This design was run with a modified .lib file in place of the original IHP SG13G2 PDK's. Gate delays, capacitances and power were changed (see the excerpt below), so these are not the results of the original IHP SG13G2. The PDK's .lef, .gds and wire RC files are unchanged.

**config.mk**
```make
export PLATFORM = ihp-sg13g2
export DESIGN_NAME = branch_origin_writer
export DESIGN_NICKNAME = d
export VERILOG_FILES = /design/src/rtl/branch_origin_writer.sv
export SDC_FILE = /design/constraint.sdc
export NUM_CORES = 1
export LEC_CHECK = 0
export BUFFER_PORTS_ARGS = -buffer_cell sg13g2_buf_2
export CORE_MARGIN = 20
export CORE_UTILIZATION = 54
export CTS_CLUSTER_SIZE = 5
export DETAILED_ROUTE_END_ITERATION = 12
export GPL_TIMING_DRIVEN = 0
export LIB_FILES = /design/modified/sg13g2_stdcell_typ_1p20V_25C.lib
export PLACE_DENSITY = 0.85
export SLEW_MARGIN = 5
export SYNTH_ARGS = -nofsm -noshare
export SYNTH_HDL_FRONTEND = slang
export SYNTH_SLANG_ARGS = --single-unit
```
**constraint.sdc**
```tcl
create_clock -name clock -period 2.83 [get_ports clock]
set_input_delay 0.566 -clock clock [delete_from_list [all_inputs] [get_ports clock]]
set_output_delay 0.566 -clock clock [all_outputs]
set_load 0.005 [all_outputs]
```
**src/rtl/branch_origin_writer.sv**
```systemverilog
// branch_origin_writer
// Write-side controller for the per-thread branch origin memory. Converts
// datapath I/O writes that land in the configuration window into registered
// origin-memory writes addressed by {thread, entry}, and sweeps every entry
// to CLEAR_VALUE after reset so no stale origin can match the PC.
module branch_origin_writer #(
  parameter int                        WORD_WIDTH        = 36,
  parameter int                        IO_ADDR_WIDTH     = 10,
  parameter logic [IO_ADDR_WIDTH-1:0]  BASE_ADDR         = 10'h3F0,
  parameter int                        THREAD_ADDR_WIDTH = 3,
  parameter int                        ENTRY_ADDR_WIDTH  = 1,
  parameter int                        ADDR_WIDTH        = 4,
  parameter int                        DEPTH             = 16,
  parameter logic [WORD_WIDTH-1:0]     CLEAR_VALUE       = '1
) (
  input  logic                         clock,
  input  logic                         reset,
  input  logic                         in_wren,
  input  logic [IO_ADDR_WIDTH-1:0]     in_addr,
  input  logic [WORD_WIDTH-1:0]        in_data,
  input  logic [THREAD_ADDR_WIDTH-1:0] in_thread,
  output logic                         wren,
  output logic [ADDR_WIDTH-1:0]        write_addr,
  output logic [WORD_WIDTH-1:0]        write_data,
  output logic                         clearing,
  output logic                         dropped
);

  localparam int                       ENTRIES   = 2 ** ENTRY_ADDR_WIDTH;
  localparam logic [IO_ADDR_WIDTH-1:0] ENTRIES_W = IO_ADDR_WIDTH'(ENTRIES);
  localparam logic [ADDR_WIDTH-1:0]    LAST_ADDR = ADDR_WIDTH'(DEPTH - 1);

  typedef enum logic {
    ST_CLEAR = 1'b0,
    ST_RUN   = 1'b1
  } state_e;

  state_e                  state_q, state_d;
  logic [ADDR_WIDTH-1:0]   cnt_q, cnt_d;
  logic                    wren_q, wren_d;
  logic [ADDR_WIDTH-1:0]   addr_q, addr_d;
  logic [WORD_WIDTH-1:0]   data_q, data_d;
  logic                    dropped_q, dropped_d;

  // Window decode: addresses below BASE_ADDR wrap to large offsets and miss.
  logic [IO_ADDR_WIDTH-1:0]    win_offset;
  logic                        win_hit;
  logic [ENTRY_ADDR_WIDTH-1:0] entry;

  assign win_offset = in_addr - BASE_ADDR;
  assign win_hit    = in_wren && (win_offset < ENTRIES_W);
  assign entry      = win_offset[ENTRY_ADDR_WIDTH-1:0];

  // Next-state and next-output logic for the clear sweep and run modes.
  always_comb begin
    // NOTE: every signal gets a default first so no path leaves it unassigned (no latch).
    state_d   = state_q;
    cnt_d     = cnt_q;
    wren_d    = 1'b0;
    addr_d    = addr_q;
    data_d    = data_q;
    dropped_d = dropped_q;
    case (state_q)
      ST_CLEAR: begin
        wren_d = 1'b1;
        addr_d = cnt_q;
        data_d = CLEAR_VALUE;
        cnt_d  = cnt_q + ADDR_WIDTH'(1);
        if (cnt_q == LAST_ADDR) begin
          state_d = ST_RUN;
        end
        // Software writes cannot be honoured mid-sweep; flag the loss.
        if (win_hit) begin
          dropped_d = 1'b1;
        end
      end
      ST_RUN: begin
        if (win_hit) begin
          wren_d = 1'b1;
          addr_d = {in_thread, entry};
          data_d = in_data;
        end
      end
      default: begin
        state_d = ST_CLEAR;
      end
    endcase
  end

  // State and output registers with synchronous reset; reset restarts the sweep.
  always_ff @(posedge clock) begin
    // NOTE: sequential state uses non-blocking assignments so all registers update together.
    if (reset) begin
      state_q   <= ST_CLEAR;
      cnt_q     <= '0;
      wren_q    <= 1'b0;
      addr_q    <= '0;
      data_q    <= '0;
      dropped_q <= 1'b0;
    end else begin
      state_q   <= state_d;
      cnt_q     <= cnt_d;
      wren_q    <= wren_d;
      addr_q    <= addr_d;
      data_q    <= data_d;
      dropped_q <= dropped_d;
    end
  end

  assign wren       = wren_q;
  assign write_addr = addr_q;
  assign write_data = data_q;
  assign clearing   = (state_q == ST_CLEAR);
  assign dropped    = dropped_q;

endmodule
```
**ihp-sg13g2_excerpts/config.mk**
```make
# Excerpt of ihp-sg13g2/config.mk
# A value set with ?= is a default, which the design's own settings replace.
export DONT_USE_CELLS += \
sg13g2_lgcp_1 \
sg13g2_sighold \
sg13g2_slgcp_1 \
sg13g2_dfrbp_2
export IO_PLACER_V ?= Metal2
export IO_PLACER_H ?= Metal3
export MIN_ROUTING_LAYER    ?= Metal2
export MAX_ROUTING_LAYER    ?= Metal5
```
**ihp-sg13g2_excerpts/tech.lef**
```lef
# Excerpt of ihp-sg13g2/lef/sg13g2_tech.lef
LAYER Metal1
  TYPE ROUTING ;
  DIRECTION HORIZONTAL ;
  PITCH 0.42 ;
  WIDTH 0.16 ;
END Metal1
LAYER Metal2
  TYPE ROUTING ;
  DIRECTION VERTICAL ;
  PITCH 0.48 ;
  WIDTH 0.20 ;
END Metal2
LAYER Metal3
  TYPE ROUTING ;
  DIRECTION HORIZONTAL ;
  PITCH 0.42 ;
  WIDTH 0.20 ;
END Metal3
LAYER Metal4
  TYPE ROUTING ;
  DIRECTION VERTICAL ;
  PITCH 0.48 ;
  WIDTH 0.20 ;
END Metal4
LAYER Metal5
  TYPE ROUTING ;
  DIRECTION HORIZONTAL ;
  PITCH 0.42 ;
  WIDTH 0.20 ;
END Metal5
# Excerpt of ihp-sg13g2/lef/sg13g2_stdcell.lef
SITE CoreSite
  CLASS CORE ;
  SIZE 0.48 BY 3.78 ;
END CoreSite
```
**ihp-sg13g2_excerpts/setRC.tcl**
```tcl
# Excerpt of ihp-sg13g2/setRC.tcl
# Resistance in kohm and capacitance in pF, per um of wire. Final timing uses extracted values instead.
set_layer_rc -layer Metal2 -resistance 2.53519E-03 -capacitance 1.69121E-04
set_layer_rc -layer Metal3 -resistance 1.54329E-03 -capacitance 1.82832E-04
set_layer_rc -layer Metal4 -resistance 6.31424E-04 -capacitance 1.66454E-04
set_layer_rc -layer Metal5 -resistance 6.84051E-04 -capacitance 8.57431E-05
set_wire_rc -signal -resistance 2.07259E-03 -capacitance 1.73072E-04
set_wire_rc -clock -resistance 2.48603E-03 -capacitance 1.44812E-04
```
**ihp-sg13g2_excerpts/modified/cells.lib**
```liberty
/* modified .lib: these are not the original PDK's values */
/* An excerpt, not the whole library; the values are the modified ones that the flow read. Cells:
   for some kinds of gate, the type with the most total area after synthesis of the first run. It
   also covers part of the worst setup path after synthesis of the first run. Delay tables are given
   for some arcs of that path, cut to the rows and columns near its slews and loads. Of an arc's
   conditions, only those that set its delay on the path are kept. Further tables are examples, with
   their first few index points only. Other cells, attributes and tables are omitted. */
/* /design/modified/sg13g2_stdcell_typ_1p20V_25C.lib (modified) */
library (sg13g2_stdcell_typ_1p20V_25C) {
  delay_model : table_lookup;
  capacitive_load_unit (1,pf);
  leakage_power_unit : "1pW";
  time_unit : "1ns";
  voltage_unit : "1V";
  nom_voltage : 1.2;
  power_lut_template (POWER_7x7ds1) {
    variable_1 : input_transition_time;
    variable_2 : total_output_net_capacitance;
  }
  lu_table_template (TIMING_DELAY_7x7ds1) {
    variable_1 : input_net_transition;
    variable_2 : total_output_net_capacitance;
  }
  power_lut_template (passive_POWER_7x1ds1) {
    variable_1 : input_transition_time;
  }
  cell (sg13g2_a21oi_1) {
    area : 9.072;
    cell_leakage_power : 161.413;
    pin (Y) {
      direction : "output";
      function : "!((A1*A2)+B1)";
      timing () {
        related_pin : "A2";
        timing_sense : negative_unate;
        timing_type : combinational;
        cell_rise (TIMING_DELAY_7x7ds1) {
          index_1 ("0.0186, 0.0966, 0.174");
          index_2 ("0.001, 0.0234");
          values ( \
            "0.0445059, 0.151025", \
            "0.0673308, 0.177906", \
            "0.0811102, 0.200456" \
          );
        }
      }
    }
    pin (A1) {
      direction : "input";
      capacitance : 0.00343587;
    }
    pin (A2) {
      direction : "input";
      capacitance : 0.00347642;
    }
    pin (B1) {
      direction : "input";
      capacitance : 0.00328125;
    }
  }
  cell (sg13g2_buf_1) {
    area : 7.2576;
    cell_leakage_power : 176.507;
    pin (X) {
      direction : "output";
      function : "A";
    }
    pin (A) {
      direction : "input";
      capacitance : 0.00244446;
    }
  }
  cell (sg13g2_buf_4) {
    area : 14.5152;
    pin (X) {
      direction : "output";
      function : "A";
      timing () {
        related_pin : "A";
        timing_sense : positive_unate;
        timing_type : combinational;
        cell_rise (TIMING_DELAY_7x7ds1) {
          index_1 ("0.0186, 0.0966, 0.174");
          index_2 ("0.001, 0.0936");
          values ( \
            "0.0538557, 0.111319", \
            "0.0855471, 0.143909", \
            "0.107972, 0.168214" \
          );
        }
      }
    }
    pin (A) {
      direction : "input";
      capacitance : 0.00399832;
    }
  }
  cell (sg13g2_buf_8) {
    area : 23.5872;
    pin (X) {
      direction : "output";
      function : "A";
      timing () {
        related_pin : "A";
        timing_sense : positive_unate;
        timing_type : combinational;
        cell_rise (TIMING_DELAY_7x7ds1) {
          index_1 ("0.0186, 0.0966, 0.174");
          index_2 ("0.001, 0.1872");
          values ( \
            "0.0424615, 0.0978204", \
            "0.0711957, 0.127448", \
            "0.0898898, 0.147635" \
          );
        }
      }
    }
    pin (A) {
      direction : "input";
      capacitance : 0.00925104;
    }
  }
  cell (sg13g2_dfrbpq_1) {
    area : 48.9888;
    cell_leakage_power : 1072.08;
    pin (Q) {
      direction : "output";
      function : "IQ";
      timing () {
        related_pin : "CLK";
        timing_sense : non_unate;
        timing_type : rising_edge;
        cell_rise (TIMING_DELAY_7x7ds1) {
          index_1 ("0.0186, 0.0966, 0.174");
          index_2 ("0.001, 0.0234, 0.039");
          values ( \
            "0.173506, 0.245927, 0.294008", \
            "0.21521, 0.288269, 0.336479", \
            "0.243703, 0.316628, 0.364825" \
          );
        }
      }
    }
    pin (CLK) {
      direction : "input";
      capacitance : 0.00329592;
      internal_power () {
        rise_power (passive_POWER_7x1ds1) {
          index_1 ("0.0186, 0.0966");
          values ( \
            "0.015576, 0.0150313" \
          );
        }
      }
    }
    pin (D) {
      direction : "input";
      capacitance : 0.00168935;
    }
    pin (RESET_B) {
      direction : "input";
      capacitance : 0.00605313;
    }
    ff (IQ,IQN) {
      clear : "RESET_B'";
      clocked_on : "CLK";
      next_state : "D";
    }
  }
  cell (sg13g2_inv_1) {
    area : 5.4432;
    cell_leakage_power : 79.384;
    pin (Y) {
      direction : "output";
      function : "!(A)";
      timing () {
        related_pin : "A";
        timing_sense : negative_unate;
        timing_type : combinational;
        cell_rise (TIMING_DELAY_7x7ds1) {
          index_1 ("0.0186, 0.0966");
          index_2 ("0.001, 0.0234, 0.039");
          values ( \
            "0.0275567, 0.113762, 0.171704", \
            "0.0533768, 0.170688, 0.230938" \
          );
        }
      }
      internal_power () {
        related_pin : "A";
        rise_power (POWER_7x7ds1) {
          index_1 ("0.0186, 0.0966, 0.174");
          index_2 ("0.001, 0.0234");
          values ( \
            "0.00227756, 0.0029288", \
            "0.00227688, 0.00256628", \
            "0.0025521, 0.00248272" \
          );
        }
      }
    }
    pin (A) {
      direction : "input";
      capacitance : 0.00275275;
    }
  }
  cell (sg13g2_mux2_1) {
    area : 18.144;
    cell_leakage_power : 569.043;
    pin (X) {
      direction : "output";
      function : "(!S*A0)+(S*A1)";
      timing () {
        related_pin : "S";
        timing_sense : negative_unate;
        timing_type : combinational;
        when : "(A0 * !A1)";
        cell_fall (TIMING_DELAY_7x7ds1) {
          index_1 ("0.0186, 0.0966");
          index_2 ("0.001, 0.0234");
          values ( \
            "0.110886, 0.163747", \
            "0.137594, 0.190398" \
          );
        }
      }
      internal_power () {
        related_pin : "S";
        rise_power (POWER_7x7ds1) {
          index_1 ("0.0186, 0.0966, 0.174");
          index_2 ("0.001, 0.0234");
          values ( \
            "0.0150674, 0.0156992", \
            "0.0149158, 0.0155156", \
            "0.014864, 0.0153463" \
          );
        }
      }
    }
    pin (A0) {
      direction : "input";
      capacitance : 0.00344788;
    }
    pin (A1) {
      direction : "input";
      capacitance : 0.00357692;
    }
    pin (S) {
      direction : "input";
      capacitance : 0.00626238;
    }
  }
  cell (sg13g2_nand2b_1) {
    area : 9.072;
    cell_leakage_power : 218.651;
    pin (Y) {
      direction : "output";
      function : "!(!A_N*B)";
    }
    pin (A_N) {
      direction : "input";
      capacitance : 0.00286999;
    }
    pin (B) {
      direction : "input";
      capacitance : 0.00387247;
    }
  }
  cell (sg13g2_nand4_1) {
    area : 10.8864;
    pin (Y) {
      direction : "output";
      function : "!(A*B*C*D)";
      timing () {
        related_pin : "D";
        timing_sense : negative_unate;
        timing_type : combinational;
        cell_fall (TIMING_DELAY_7x7ds1) {
          index_1 ("0.0186, 0.0966");
          index_2 ("0.001, 0.0234");
          values ( \
            "0.0837859, 0.263499", \
            "0.109882, 0.292885" \
          );
        }
      }
    }
    pin (A) {
      direction : "input";
      capacitance : 0.00367492;
    }
    pin (B) {
      direction : "input";
      capacitance : 0.00385324;
    }
    pin (C) {
      direction : "input";
      capacitance : 0.00387721;
    }
    pin (D) {
      direction : "input";
      capacitance : 0.00383916;
    }
  }
  cell (sg13g2_nor2_1) {
    area : 7.2576;
    cell_leakage_power : 109.459;
    pin (Y) {
      direction : "output";
      function : "!(A+B)";
    }
    pin (A) {
      direction : "input";
      capacitance : 0.00291905;
    }
    pin (B) {
      direction : "input";
      capacitance : 0.0028023;
    }
  }
  cell (sg13g2_nor4_2) {
    area : 21.7728;
    pin (Y) {
      direction : "output";
      function : "!(A+B+C+D)";
      timing () {
        related_pin : "B";
        timing_sense : negative_unate;
        timing_type : combinational;
        cell_rise (TIMING_DELAY_7x7ds1) {
          index_1 ("0.0186, 0.0966, 0.174");
          index_2 ("0.001, 0.0468, 0.078");
          values ( \
            "0.0946978, 0.339276, 0.503493", \
            "0.117277, 0.363038, 0.527584", \
            "0.131973, 0.381936, 0.54683" \
          );
        }
      }
    }
    pin (A) {
      direction : "input";
      capacitance : 0.00552852;
    }
    pin (B) {
      direction : "input";
      capacitance : 0.00548847;
    }
    pin (C) {
      direction : "input";
      capacitance : 0.00544518;
    }
    pin (D) {
      direction : "input";
      capacitance : 0.00531261;
    }
  }
  cell (sg13g2_o21ai_1) {
    area : 9.072;
    cell_leakage_power : 239.35;
    pin (Y) {
      direction : "output";
      function : "!((A1+A2)*B1)";
      timing () {
        related_pin : "A1";
        timing_sense : negative_unate;
        timing_type : combinational;
        cell_rise (TIMING_DELAY_7x7ds1) {
          index_1 ("0.0186, 0.0966");
          index_2 ("0.001, 0.0234, 0.039");
          values ( \
            "0.0842203, 0.28177, 0.41704", \
            "0.120139, 0.3226, 0.458227" \
          );
        }
      }
    }
    pin (A1) {
      direction : "input";
      capacitance : 0.00397843;
    }
    pin (A2) {
      direction : "input";
      capacitance : 0.00394191;
    }
    pin (B1) {
      direction : "input";
      capacitance : 0.00378736;
    }
  }
  cell (sg13g2_or4_1) {
    area : 14.5152;
    cell_leakage_power : 189.887;
    pin (X) {
      direction : "output";
      function : "(A+B+C+D)";
      timing () {
        related_pin : "A";
        timing_sense : positive_unate;
        timing_type : combinational;
        cell_rise (TIMING_DELAY_7x7ds1) {
          index_1 ("0.0186, 0.0966, 0.174");
          index_2 ("0.001, 0.0234, 0.039");
          values ( \
            "0.0709275, 0.144051, 0.190445", \
            "0.116162, 0.189124, 0.235534", \
            "0.147419, 0.221678, 0.267919" \
          );
        }
      }
    }
    pin (A) {
      direction : "input";
      capacitance : 0.00274312;
    }
    pin (B) {
      direction : "input";
      capacitance : 0.00264698;
    }
    pin (C) {
      direction : "input";
      capacitance : 0.00261225;
    }
    pin (D) {
      direction : "input";
      capacitance : 0.00252523;
    }
  }
  cell (sg13g2_tiehi) {
    area : 7.2576;
    cell_leakage_power : 122.519;
    pin (L_HI) {
      direction : "output";
      function : "1";
    }
  }
  cell (sg13g2_xor2_1) {
    area : 14.5152;
    cell_leakage_power : 365.938;
    pin (X) {
      direction : "output";
      function : "(A^B)";
      timing () {
        related_pin : "A";
        timing_sense : non_unate;
        timing_type : combinational;
        cell_rise (TIMING_DELAY_7x7ds1) {
          index_1 ("0.0186, 0.0966");
          index_2 ("0.001, 0.0234");
          values ( \
            "0.0416956, 0.135374", \
            "0.0620111, 0.158875" \
          );
        }
      }
    }
    pin (A) {
      direction : "input";
      capacitance : 0.00597508;
    }
    pin (B) {
      direction : "input";
      capacitance : 0.00534103;
    }
  }
}
```
# results with the modified .lib
# [Cells and area after synthesis of the first run, for the excerpt's cell types]
[synth_cell_usage] lib_cell="dfrbpq_1" count=47 total_area_um2=2302.5
[synth_cell_usage] lib_cell="mux2_1" count=37 total_area_um2=671.3
[synth_cell_usage] lib_cell="inv_1" count=76 total_area_um2=413.7
[synth_cell_usage] lib_cell="a21oi_1" count=41 total_area_um2=372.0
[synth_cell_usage] lib_cell="buf_1" count=10 total_area_um2=72.6
[synth_cell_usage] lib_cell="nor2_1" count=8 total_area_um2=58.1
[synth_cell_usage] lib_cell="buf_8" count=2 total_area_um2=47.2
[synth_cell_usage] lib_cell="nand2b_1" count=5 total_area_um2=45.4
[synth_cell_usage] lib_cell="xor2_1" count=2 total_area_um2=29.0
[synth_cell_usage] lib_cell="o21ai_1" count=3 total_area_um2=27.2
[synth_cell_usage] lib_cell="nand4_1" count=2 total_area_um2=21.8
[synth_cell_usage] lib_cell="nor4_2" count=1 total_area_um2=21.8
[synth_cell_usage] lib_cell="buf_4" count=1 total_area_um2=14.5
[synth_cell_usage] lib_cell="or4_1" count=1 total_area_um2=14.5
[synth_cell_usage] lib_cell="tiehi" count=1 total_area_um2=7.3
[synth_cell_usage] lib_cell="types not in the excerpt (7)" count=10 total_area_um2=110.7
[synth_cell_usage] lib_cell="all cells" count=247 total_area_um2=4229.4

# [Slew, load and delay along the worst setup path after synthesis of the first run]
# No wires, ideal clock.
[synth_launch] path_type="input to register" port_arrival_ns=0.5660
[synth_arcs] lib_cell="nand4_1" pins="D -> Y" edge_in_out="rise -> fall" input_transition_ns=0.0000 fanout=2 load_pF=0.0081 cell_delay_ns=0.1344 t_out_ns=0.7004
[synth_arcs] lib_cell="nor4_2" pins="B -> Y" edge_in_out="fall -> rise" input_transition_ns=0.1255 fanout=2 load_pF=0.0070 cell_delay_ns=0.1554 t_out_ns=0.8558
[synth_arcs] lib_cell="buf_4" pins="A -> X" edge_in_out="rise -> rise" input_transition_ns=0.1123 fanout=10 load_pF=0.0694 cell_delay_ns=0.1335 t_out_ns=0.9893
[synth_arcs] lib_cell="buf_8" pins="A -> X" edge_in_out="rise -> rise" input_transition_ns=0.0652 fanout=10 load_pF=0.0632 cell_delay_ns=0.0783 t_out_ns=1.0676
[synth_arcs] lib_cell="mux2_1" pins="S -> X" edge_in_out="rise -> fall" input_transition_ns=0.0350 fanout=1 load_pF=0.0034 cell_delay_ns=0.1222 t_out_ns=1.1898
[synth_arcs] lib_cell="a21oi_1" pins="A2 -> Y" edge_in_out="fall -> rise" input_transition_ns=0.0292 fanout=1 load_pF=0.0017 cell_delay_ns=0.0508 t_out_ns=1.2406
[synth_capture] arrival_time_ns=1.2406 required_ns=2.6937 path_slack_ns=1.4530

# results with the modified .lib
==> results_dict.tcl, run 1 <==
set metrics [dict create \
    switching_share 0.120 \
    power_density_nw_per_um2 316 \
    grt_pass1_vias 1982 \
    die_y_um 129 \
    p_leak_uw 0.271 \
    crit_required_ns 2.86 \
    syn_area_um2 4230 \
    path_class "primary input to register" \
    num_io_pins 95 \
    place_congestion 0.559 \
    ctsHoldBuffers 0 \
    crit_arrival_ns 1.75 \
    yosys.area.top_type_share 0.544 \
    rows 22 \
    min_to "dropped" \
    rr_endpoint "write_data[8]" \
    hold_violations 0 \
    cts_buffer_depth 2 \
    via_per_inst 4.62 \
    h-tree-depth 3 \
    port_buffers 94 \
    cp-start-kind "primary input" \
    setup_violations 0 \
    fin_cells 411 \
    slew_headroom 0.909 \
    yosys_warnings 1 \
    cts_resized 0 \
    fin_crit_ns 1.72 \
    drv_cap 0 \
    yosys-top-cells-area "dfrbpq_1, mux2_1, inv_1" \
    drv_fanout 0 \
    cts_tree "built" \
    routedWlPerCell_um 21.1 \
    min_path_type "register to register" \
    p_total_uw 1790 \
    yosys.area.top_type "dfrbpq_1" \
    timing.final.crit_share 0.608 \
    numCtsBuffers 9 \
    root_buffer "buf_4" \
    grt_setup_unrepaired "false" \
    syn_inst 247 \
    layout_commonest_cell "buf_2" \
    vias 1897 \
    critPathCaptureType "register" \
    post-cts-setup-buffers 0 \
    preCtsSetupSlack_ns 0.905 \
    area_growth_pct 33.9 \
    ys_seq_area_frac 0.544 \
    avgSynthCellArea_um2 17.1 \
    fill_cells 329 \
    grtUsageTotal 0.0737 \
    antenna_found_initial 0 \
    design.core.area_um2 7340 \
    hp-start "dropped" \
    fin_ws_ns 1.11 \
    cts.sinks 47 \
    antenna_cells 0 \
    tns_ns 0 \
    fp.dieW_um 129 \
    p_clk_frac 0.194 \
    layout_common_cells "buf_2, inv_1, dfrbpq_1, tiehi, a21oi_1" \
    power_frac_seq 0.727 \
    clock_latency_ns 0.17 \
    finalMaxSlewViolations 0 \
    reg2reg_depth 7 \
    initial_utilization 0.576 \
    dp_hpwl_um 7180 \
    nets 464 \
    grt_overflow_total 0 \
    dp.cells 401 \
    taps 0 \
    grt_max_degree 9 \
    synth_seq_cells 47 \
    grt_pass1_wl_um 13000 \
    fin_skew_ns 0.00315 \
    status "completed" \
    reg2reg_slack_ns 1.75 \
    clock.fmax_ghz 0.581 \
    worst_slew_pin_slew_ns 0.229 \
    first_pass_iters 4 \
    ys.flop_type "dfrbpq_1" \
    ant_nets 0 \
    internal_power_uw 1570 \
    power.net_switching_uw 214 \
    cp_max_fo 8 \
    path_clk_slew_ns 0.03 \
    hold_path_depth 2 \
    die_area_um2 16500 \
    post_synth_num_cell_types 22 \
    drt_wl_total_um 8660 \
    peakVddDrop_mv 3.21 \
    layout-drive-gt1-share 0.265 \
    reg2reg_from "state_q" \
    holdWs_ns 0.308 \
    combPwrFrac 0.079 \
    drc 0 \
    drt_iter0_drc 85 \
]
[cell type report]
type	count	area [um2]	share of cell area
plain buffers	14	143	0.0253
flip-flops and latches	47	2300	0.407
multi-input cells	109	1360	0.241
repair buffers	108	954	0.169
clock buffers	10	145	0.0256
tie cells	47	341	0.0602
inverters	76	414	0.0731
[cells in the mapped netlist (2+ instances only)]
cell type	number
a21oi_1	41
a221oi_1	3
buf_1	10
buf_8	2
dfrbpq_1	47
inv_1	76
mux2_1	37
nand2b_1	5
nand3_1	2
nand4_1	2
nor2_1	8
o21ai_1	3
xor2_1	2
[flip-flops by register name (all words and copies together), names as in the netlist]
name	flops
state_q	1
write_data	36
write_addr	4
wren	1
dropped	1
cnt_q	4
[critical path: stages]
cell	delay, ns
buf_2	0.04
nand4_1	0.16
nor4_2	0.17
buf_4	0.11
buf_1	0.19
buf_8	0.10
buf_1	0.17
mux2_1	0.18
a21oi_1	0.06
[how the worst max path moves through the flow]
stage	start	to	slack, ns	cells after the start
2_1_floorplan	in_addr[7]	write_data[0]	1.45	6
3_3_place_gp	in_addr[7]	write_data[0]	1.33	7
3_5_place_dp	in_addr[7]	write_data[31]	0.91	9
4_1_cts	in_addr[7]	write_data[31]	1.08	9
5_1_grt	in_addr[7]	write_data[31]	1.05	9
6_report	in_addr[7]	write_data[31]	1.11	9
[cell families (layout without fill, tap and decap cells)]
kind of cell,Yosys count,after routing,share of synthesized area
compound gates,47,47,0.105
xor+xnor,3,3,0.0103
buf+inv,90,208,0.132
flops,47,47,0.544
mux,37,37,0.159
other cells,1,47,0.00172
simple gates,22,22,0.0485
[power by group through the flow]
stage / Sequential [uW] / Combinational, uW / Clock (uW)
after floorplan: 1310 / 66.7 / 0
after global placement: 1310 / 135 / 0
after detailed placement: 1310 / 141 / 0
after CTS: 1300 / 142 / 356
after global routing: 1300 / 154 / 383
final: 1300 / 141 / 347
[metal layers]
| layer | vias to the layer above | global-route usage | wire [um] |
|---|---|---|---|
| Metal5 | - | 0 | 0 |
| Metal4 | 0 | 0 | 67 |
| Metal3 | 16 | 0.106 | 3610 |
| Metal2 | 796 | 0.200 | 4980 |
| Metal1 | 1085 | - | - |
[per-stage QoR]
stage / utilization / instance area (um2)
2_1_floorplan: - / 4560
3_3_place_gp: 0.737 / 5420
3_5_place_dp: 0.751 / 5520
4_1_cts: 0.771 / 5660
5_1_grt: 0.771 / 5660
6_report: 0.771 / 5660
Power figures use the tool's default switching activity.
==> run 2: changes to the inputs <==
--- a/config.mk
+++ b/config.mk
@@ -5,14 +5,15 @@
 export SDC_FILE = /design/constraint.sdc
 export NUM_CORES = 1
 export LEC_CHECK = 0
+export ABC_AREA = 1
 export BUFFER_PORTS_ARGS = -buffer_cell sg13g2_buf_2
 export CORE_MARGIN = 20
-export CORE_UTILIZATION = 54
+export CORE_UTILIZATION = 46
 export CTS_CLUSTER_SIZE = 5
 export DETAILED_ROUTE_END_ITERATION = 12
 export GPL_TIMING_DRIVEN = 0
 export LIB_FILES = /design/modified/sg13g2_stdcell_typ_1p20V_25C.lib
-export PLACE_DENSITY = 0.85
+export PLACE_DENSITY = 0.75
 export SLEW_MARGIN = 5
 export SYNTH_ARGS = -nofsm -noshare
 export SYNTH_HDL_FRONTEND = slang
==> constraint.sdc (replaced) <==
create_clock -name clock -period 1.4 [get_ports clock]
set_input_delay 0.28 -clock clock [delete_from_list [all_inputs] [get_ports clock]]
set_output_delay 0.28 -clock clock [all_outputs]
set_load 0.005 [all_outputs]
# results with the modified .lib
==> run 2 against run 1 <==
Effect of this change: hold slack worse by 0.046 ns; core utilization is 13 points lower; non-clock buffer count is 10 higher; clock-buffer cell count stayed put; sequential power is 100% higher; critical endpoint is now cnt_q[1].
==> results_dict.tcl, run 2 <==
set metrics [dict create \
    vias 1936 \
    initial_utilization 0.486 \
    layout-drive-gt1-share 0.520 \
    setup_violations 0 \
    via_per_inst 4.82 \
    layout_commonest_cell "buf_2" \
    synth.most_common_cell "a21oi_2" \
    die_area_um2 19400 \
    yosys_warnings 1 \
    grt_pass1_wl_um 14200 \
    syn_area_um2 4540 \
    grtUsageTotal 0.0667 \
    status "completed" \
    reg2reg_from "state_q" \
    p_clk_frac 0.201 \
    multi_input_area_um2 1790 \
    cts.sinks 47 \
    power.net_switching_uw 443 \
    dp_hpwl_um 7670 \
    regArea_um2 2300 \
    power_density_nw_per_um2 597 \
    ant_nets 0 \
    switching_share 0.124 \
    hp-start "reset" \
    path_clk_slew_ns 0.04 \
    antenna_cells 0 \
    synth_seq_cells 47 \
    hold_path_depth 2 \
    min_to "cnt_q[3]" \
    cp_max_fo 8 \
    drt_iter0_drc 36 \
    rows 25 \
    timing.final.crit_share 0.918 \
    avgSynthCellArea_um2 19.4 \
    ys_seq_area_frac 0.507 \
    drv_fanout 0 \
    cts_resized 0 \
    grt_setup_unrepaired "false" \
    root_buffer "buf_4" \
    min_path_type "primary input to register" \
    peakVddDrop_mv 6.14 \
    h-tree-depth 3 \
    yosys.area.top_type "dfrbpq_1" \
    yosys-top-cells-area "dfrbpq_1, a21oi_2, nand2_1" \
    port_buffers 93 \
    drt_wl_total_um 9290 \
    clock.fmax_ghz 0.778 \
    crit_arrival_ns 1.31 \
    syn_inst 234 \
    drc 0 \
    drv_cap 0 \
    rr_endpoint "cnt_q[1]" \
    routedWlPerCell_um 23.1 \
    hold_violations 0 \
    finalMaxSlewViolations 0 \
    p_leak_uw 0.491 \
    combPwrFrac 0.066 \
    crit_required_ns 1.43 \
    cp-start-kind "register" \
    cts_buffer_depth 2 \
    ys_top_cells_by_count "a21oi_2, dfrbpq_1, nand2_1, nor2_1, nor3_2" \
    reg2reg_slack_ns 0.12 \
    yosys.area.top_type_share 0.507 \
    numCtsBuffers 9 \
    area_growth_pct 32.2 \
    first_pass_iters 4 \
    post_synth_num_cell_types 21 \
    ctsHoldBuffers 0 \
    antenna_found_initial 0 \
    largest_register_ffs 36 \
    path_class "register to register" \
    fp.dieW_um 139 \
    design.core.area_um2 9340 \
    num_io_pins 95 \
    ys.flop_type "dfrbpq_1" \
    grt_max_degree 9 \
    nets 455 \
    post-cts-setup-buffers 0 \
    power_frac_seq 0.733 \
    fin_crit_ns 1.28 \
    fin_skew_ns 0.00300 \
    worst_slew_pin_slew_ns 0.218 \
    slew_headroom 0.913 \
    clock_latency_ns 0.17 \
    layout_common_cells "buf_2, a21oi_2, dfrbpq_1, tiehi, nand2_1" \
    reg2reg_depth 9 \
    taps 0 \
    cts_tree "built" \
    die_y_um 139 \
    grt_pass1_vias 2119 \
    tns_ns 0 \
    critPathCaptureType "register" \
    fill_cells 490 \
    internal_power_uw 3140 \
    grt_overflow_total 0 \
    place_congestion 0.547 \
    holdWs_ns 0.262 \
]
run 2: changes by cell type after synthesis, moves of 5 or more:
cell	change
buf_2	+6
nand2_1	+39
inv_1	-70
a21oi_1	-36
nor3_2	+8
mux2_1	-37
buf_1	-5
a21oi_2	+74
run 2: cell type report:
class                           instances  share of cell area
Timing Repair Buffer                  112               0.164
Inverter                               10              0.0127
Buffer                                 20              0.0596
Sequential cell                        47               0.384
Tie cell                               47              0.0569
Clock buffer                           10              0.0242
Multi-Input combinational cell        156               0.299
run 2: stage by stage:
| step | area (um2) | worst slack, ns | util | power, uW | instances |
|---|---|---|---|---|---|
| after global placement | 5720 | 0.404 | 0.612 | 2880 | 373 |
| after global routing | 6000 | 0.0313 | 0.642 | 3670 | 402 |
| final | 6000 | 0.115 | 0.642 | 3580 | 402 |
| after detailed placement | 5850 | 0.118 | 0.626 | 2880 | 392 |
| after CTS | 6000 | 0.101 | 0.642 | 3600 | 402 |
| after floorplan | 4870 | 0.519 | - | 2730 | 280 |
run 2: critical path, cell delays in order, from the launching register on:
cell and delay (ns):
dfrbpq_1 0.19, buf_4 0.06, buf_1 0.11, inv_4 0.08, buf_8 0.06, buf_1 0.14
buf_4 0.12, buf_1 0.19, a21oi_1 0.09, nor3_1 0.10
run 2: kinds of logic (layout without fill, tap and decap cells):
kind of cell / Yosys count / after routing / synth area share
compound gates: 81 / 81 / 0.251
flops: 47 / 47 / 0.507
other cells: 1 / 47 / 0.00160
simple gates: 75 / 75 / 0.145
buf+inv: 30 / 152 / 0.0956
run 2: worst max-delay path by stage:
| stage | from | endpoint | cells past startpoint |
|---|---|---|---|
| 2_1_floorplan | in_addr[7] | write_addr[2] | 7 |
| 3_3_place_gp | in_addr[1] | write_addr[0] | 8 |
| 3_5_place_dp | state_q | cnt_q[1] | 9 |
| 4_1_cts | state_q | cnt_q[1] | 9 |
| 5_1_grt | state_q | cnt_q[1] | 9 |
| 6_report | state_q | cnt_q[1] | 9 |
run 2: power groups by stage:
stage / clock network [uW] / logic, uW / registers [uW]
CTS: 737 / 238 / 2620
global placement: 0 / 231 / 2650
finish: 720 / 236 / 2620
global route: 787 / 255 / 2630
detailed placement: 0 / 238 / 2650
floorplan: 0 / 84.4 / 2650
run 2: metal layers:
metal | up-vias | routed length [um] | track usage
Metal2 | 805 | 5120 | 0.168
Metal4 | 0 | 82 | 0
Metal3 | 18 | 4080 | 0.107
Metal1 | 1113 | - | -
Metal5 | - | 0 | 0
==> run 3: changes to the inputs <==
--- a/config.mk
+++ b/config.mk
@@ -5,10 +5,10 @@
 export SDC_FILE = /design/constraint.sdc
 export NUM_CORES = 1
 export LEC_CHECK = 0
-export ABC_AREA = 1
+export ABC_CLOCK_PERIOD_IN_PS = 1400
 export BUFFER_PORTS_ARGS = -buffer_cell sg13g2_buf_2
-export CORE_MARGIN = 20
-export CORE_UTILIZATION = 46
+export CORE_MARGIN = 18
+export CORE_UTILIZATION = 45
 export CTS_CLUSTER_SIZE = 5
 export DETAILED_ROUTE_END_ITERATION = 12
 export GPL_TIMING_DRIVEN = 0
# results with the modified .lib
==> run 3 against run 2 <==
Effect of this change: clock skew increased by 0.0010 ns; total power increased by 1.1%; sequential power about the same; maximum frequency decreased by 1.0%; largest cell class unchanged; via count decreased by 2.6%; critical path type is now primary input to register; highest routed layer unchanged.
==> results_dict.tcl, run 3 (synthesis results as in run 1) <==
set metrics [dict create \
    status "completed" \
    wl_metal2_um 5040 \
    layout_commonest_cell "buf_2" \
    path_clk_slew_ns 0.04 \
    root_buffer "buf_4" \
    setup_violations 0 \
    switching_share 0.121 \
    crit_arrival_ns 1.33 \
    slew_headroom 0.914 \
    clock_latency_ns 0.17 \
    largest_register_ffs 36 \
    power.net_switching_uw 439 \
    drc 0 \
    grtUsageTotal 0.0700 \
    fin_ws_ns 0.102 \
    place_congestion 0.560 \
    antenna_found_initial 0 \
    rows 25 \
    drv_fanout 0 \
    power_frac_seq 0.726 \
    grt_setup_unrepaired "false" \
    design.core.area_um2 9120 \
    layout_common_cells "buf_2, inv_1, dfrbpq_1, tiehi, a21oi_1" \
    crit_chain "buf_2 -> nand4_1 -> nor4_2 -> buf_4 -> buf_2 -> buf_8 -> buf_2 -> mux2_1 -> a21oi_1" \
    path_buf_inv 5 \
    cp_max_fo 8 \
    critPathSlowestCell "nor4_2" \
    dp_hpwl_um 7220 \
    wl_metal4_um 51 \
    holdWs_ns 0.293 \
    min_path_type "primary input to register" \
    cts_buffer_depth 2 \
    p_leak_uw 0.490 \
    cts.sinks 47 \
    p_clk_frac 0.196 \
    worst_slew_pin_slew_ns 0.215 \
    grt_overflow_total 0 \
    fin_crit_ns 1.30 \
    hp-start "reset" \
    cp-start-kind "primary input" \
    cpPeakStageDelay_ns 0.18 \
    numCtsBuffers 9 \
    drv_cap 0 \
    taps 0 \
    finalMaxSlewViolations 0 \
    grt_pass1_vias 2100 \
    layout-drive-gt1-share 0.273 \
    num_io_pins 95 \
    path_class "primary input to register" \
    clock.fmax_ghz 0.770 \
    grt_pass1_wl_um 13400 \
    metal3_length_um 3610 \
    cpMostUsedCell "buf_2" \
    combPwrFrac 0.078 \
    drt_iter0_drc 69 \
    h-tree-depth 3 \
    fp.dieW_um 133 \
    port_buffers 94 \
    internal_power_uw 3180 \
    reg2reg_from "state_q" \
    critPathCaptureType "register" \
    grt_max_degree 9 \
    area_growth_pct 34.0 \
    peakVddDrop_mv 6.40 \
    critPathTopFamily "buffers and inverters" \
    die_y_um 133 \
    vias 1885 \
    antenna_cells 0 \
    ant_nets 0 \
    preCtsSetupSlack_ns -0.274 \
    fill_cells 504 \
    routedWlPerCell_um 21.2 \
    worstSetupStartpoint "in_addr[7]" \
    die_area_um2 17700 \
    fin_skew_ns 0.00403 \
    via_per_inst 4.59 \
    nets 464 \
    power_density_nw_per_um2 639 \
    cts_tree "built" \
    drt_wl_total_um 8700 \
    crit_required_ns 1.43 \
    first_pass_iters 4 \
    timing.final.crit_share 0.927 \
    initial_utilization 0.464 \
    hold_violations 0 \
]
## run 3: repair_timing
| action | CTS | global route |
|---|---|---|
| hold buffers | 0 | 0 |
| setup buffers | 0 | 0 |
| gates resized for setup | 1 | 2 |
| endpoints found under the setup margin | 16 | 16 |
## run 3: path summary, 6_finish.rpt
| kind | slack [ns] | cells past startpoint | to |
|---|---|---|---|
| hold / removal | 0.29 | 3 | dropped |
| hold reg to reg | 0.31 | 2 | dropped |
| setup reg to reg | 0.31 | 7 | write_data[6] |
| setup / recovery | 0.10 | 9 | write_data[6] |
## run 3: tightest hold or removal path: cells and delay by family
| kind | cells | cell delay [ns] |
|---|---|---|
| AND/OR/NAND/NOR | 1 | 0.04 |
| buffers and inverters | 2 | 0.11 |
## run 3: metrics by stage
step	power (uW)	setup TNS (ns)	cell area [um2]	instances	util
global route	3730	0	5670	411	0.622
detailed placement	2930	-4.02	5520	401	0.605
CTS	3640	0	5660	411	0.621
finish	3620	0	5670	411	0.622
global placement	2920	0	5420	387	0.594
floorplan	2780	0	4560	293	-
## run 3: area by class of cell
cell class                      instances  area, um2  area share
Timing Repair Buffer                  108        960       0.169
Tie cell                               47        341      0.0602
Multi-Input combinational cell        109       1360       0.240
Inverter                               76        414      0.0730
Sequential cell                        47       2300       0.406
Buffer                                 14        143      0.0253
Clock buffer                           10        145      0.0256
## run 3: layer usage
layer | global-route usage | vias to the layer above | share of wire
Metal5 | 0 | - | 0
Metal4 | 0 | 0 | 0.0059
Metal3 | 0.103 | 18 | 0.41
Metal2 | 0.188 | 784 | 0.58
Metal1 | - | 1083 | -
## run 3: power by group through the flow
stage	sequential, uW	clock [uW]	combinational (uW)
after global routing	2630	784	311
after floorplan	2650	0	135
final	2630	709	283
after CTS	2630	727	285
after detailed placement	2650	0	284
after global placement	2650	0	272
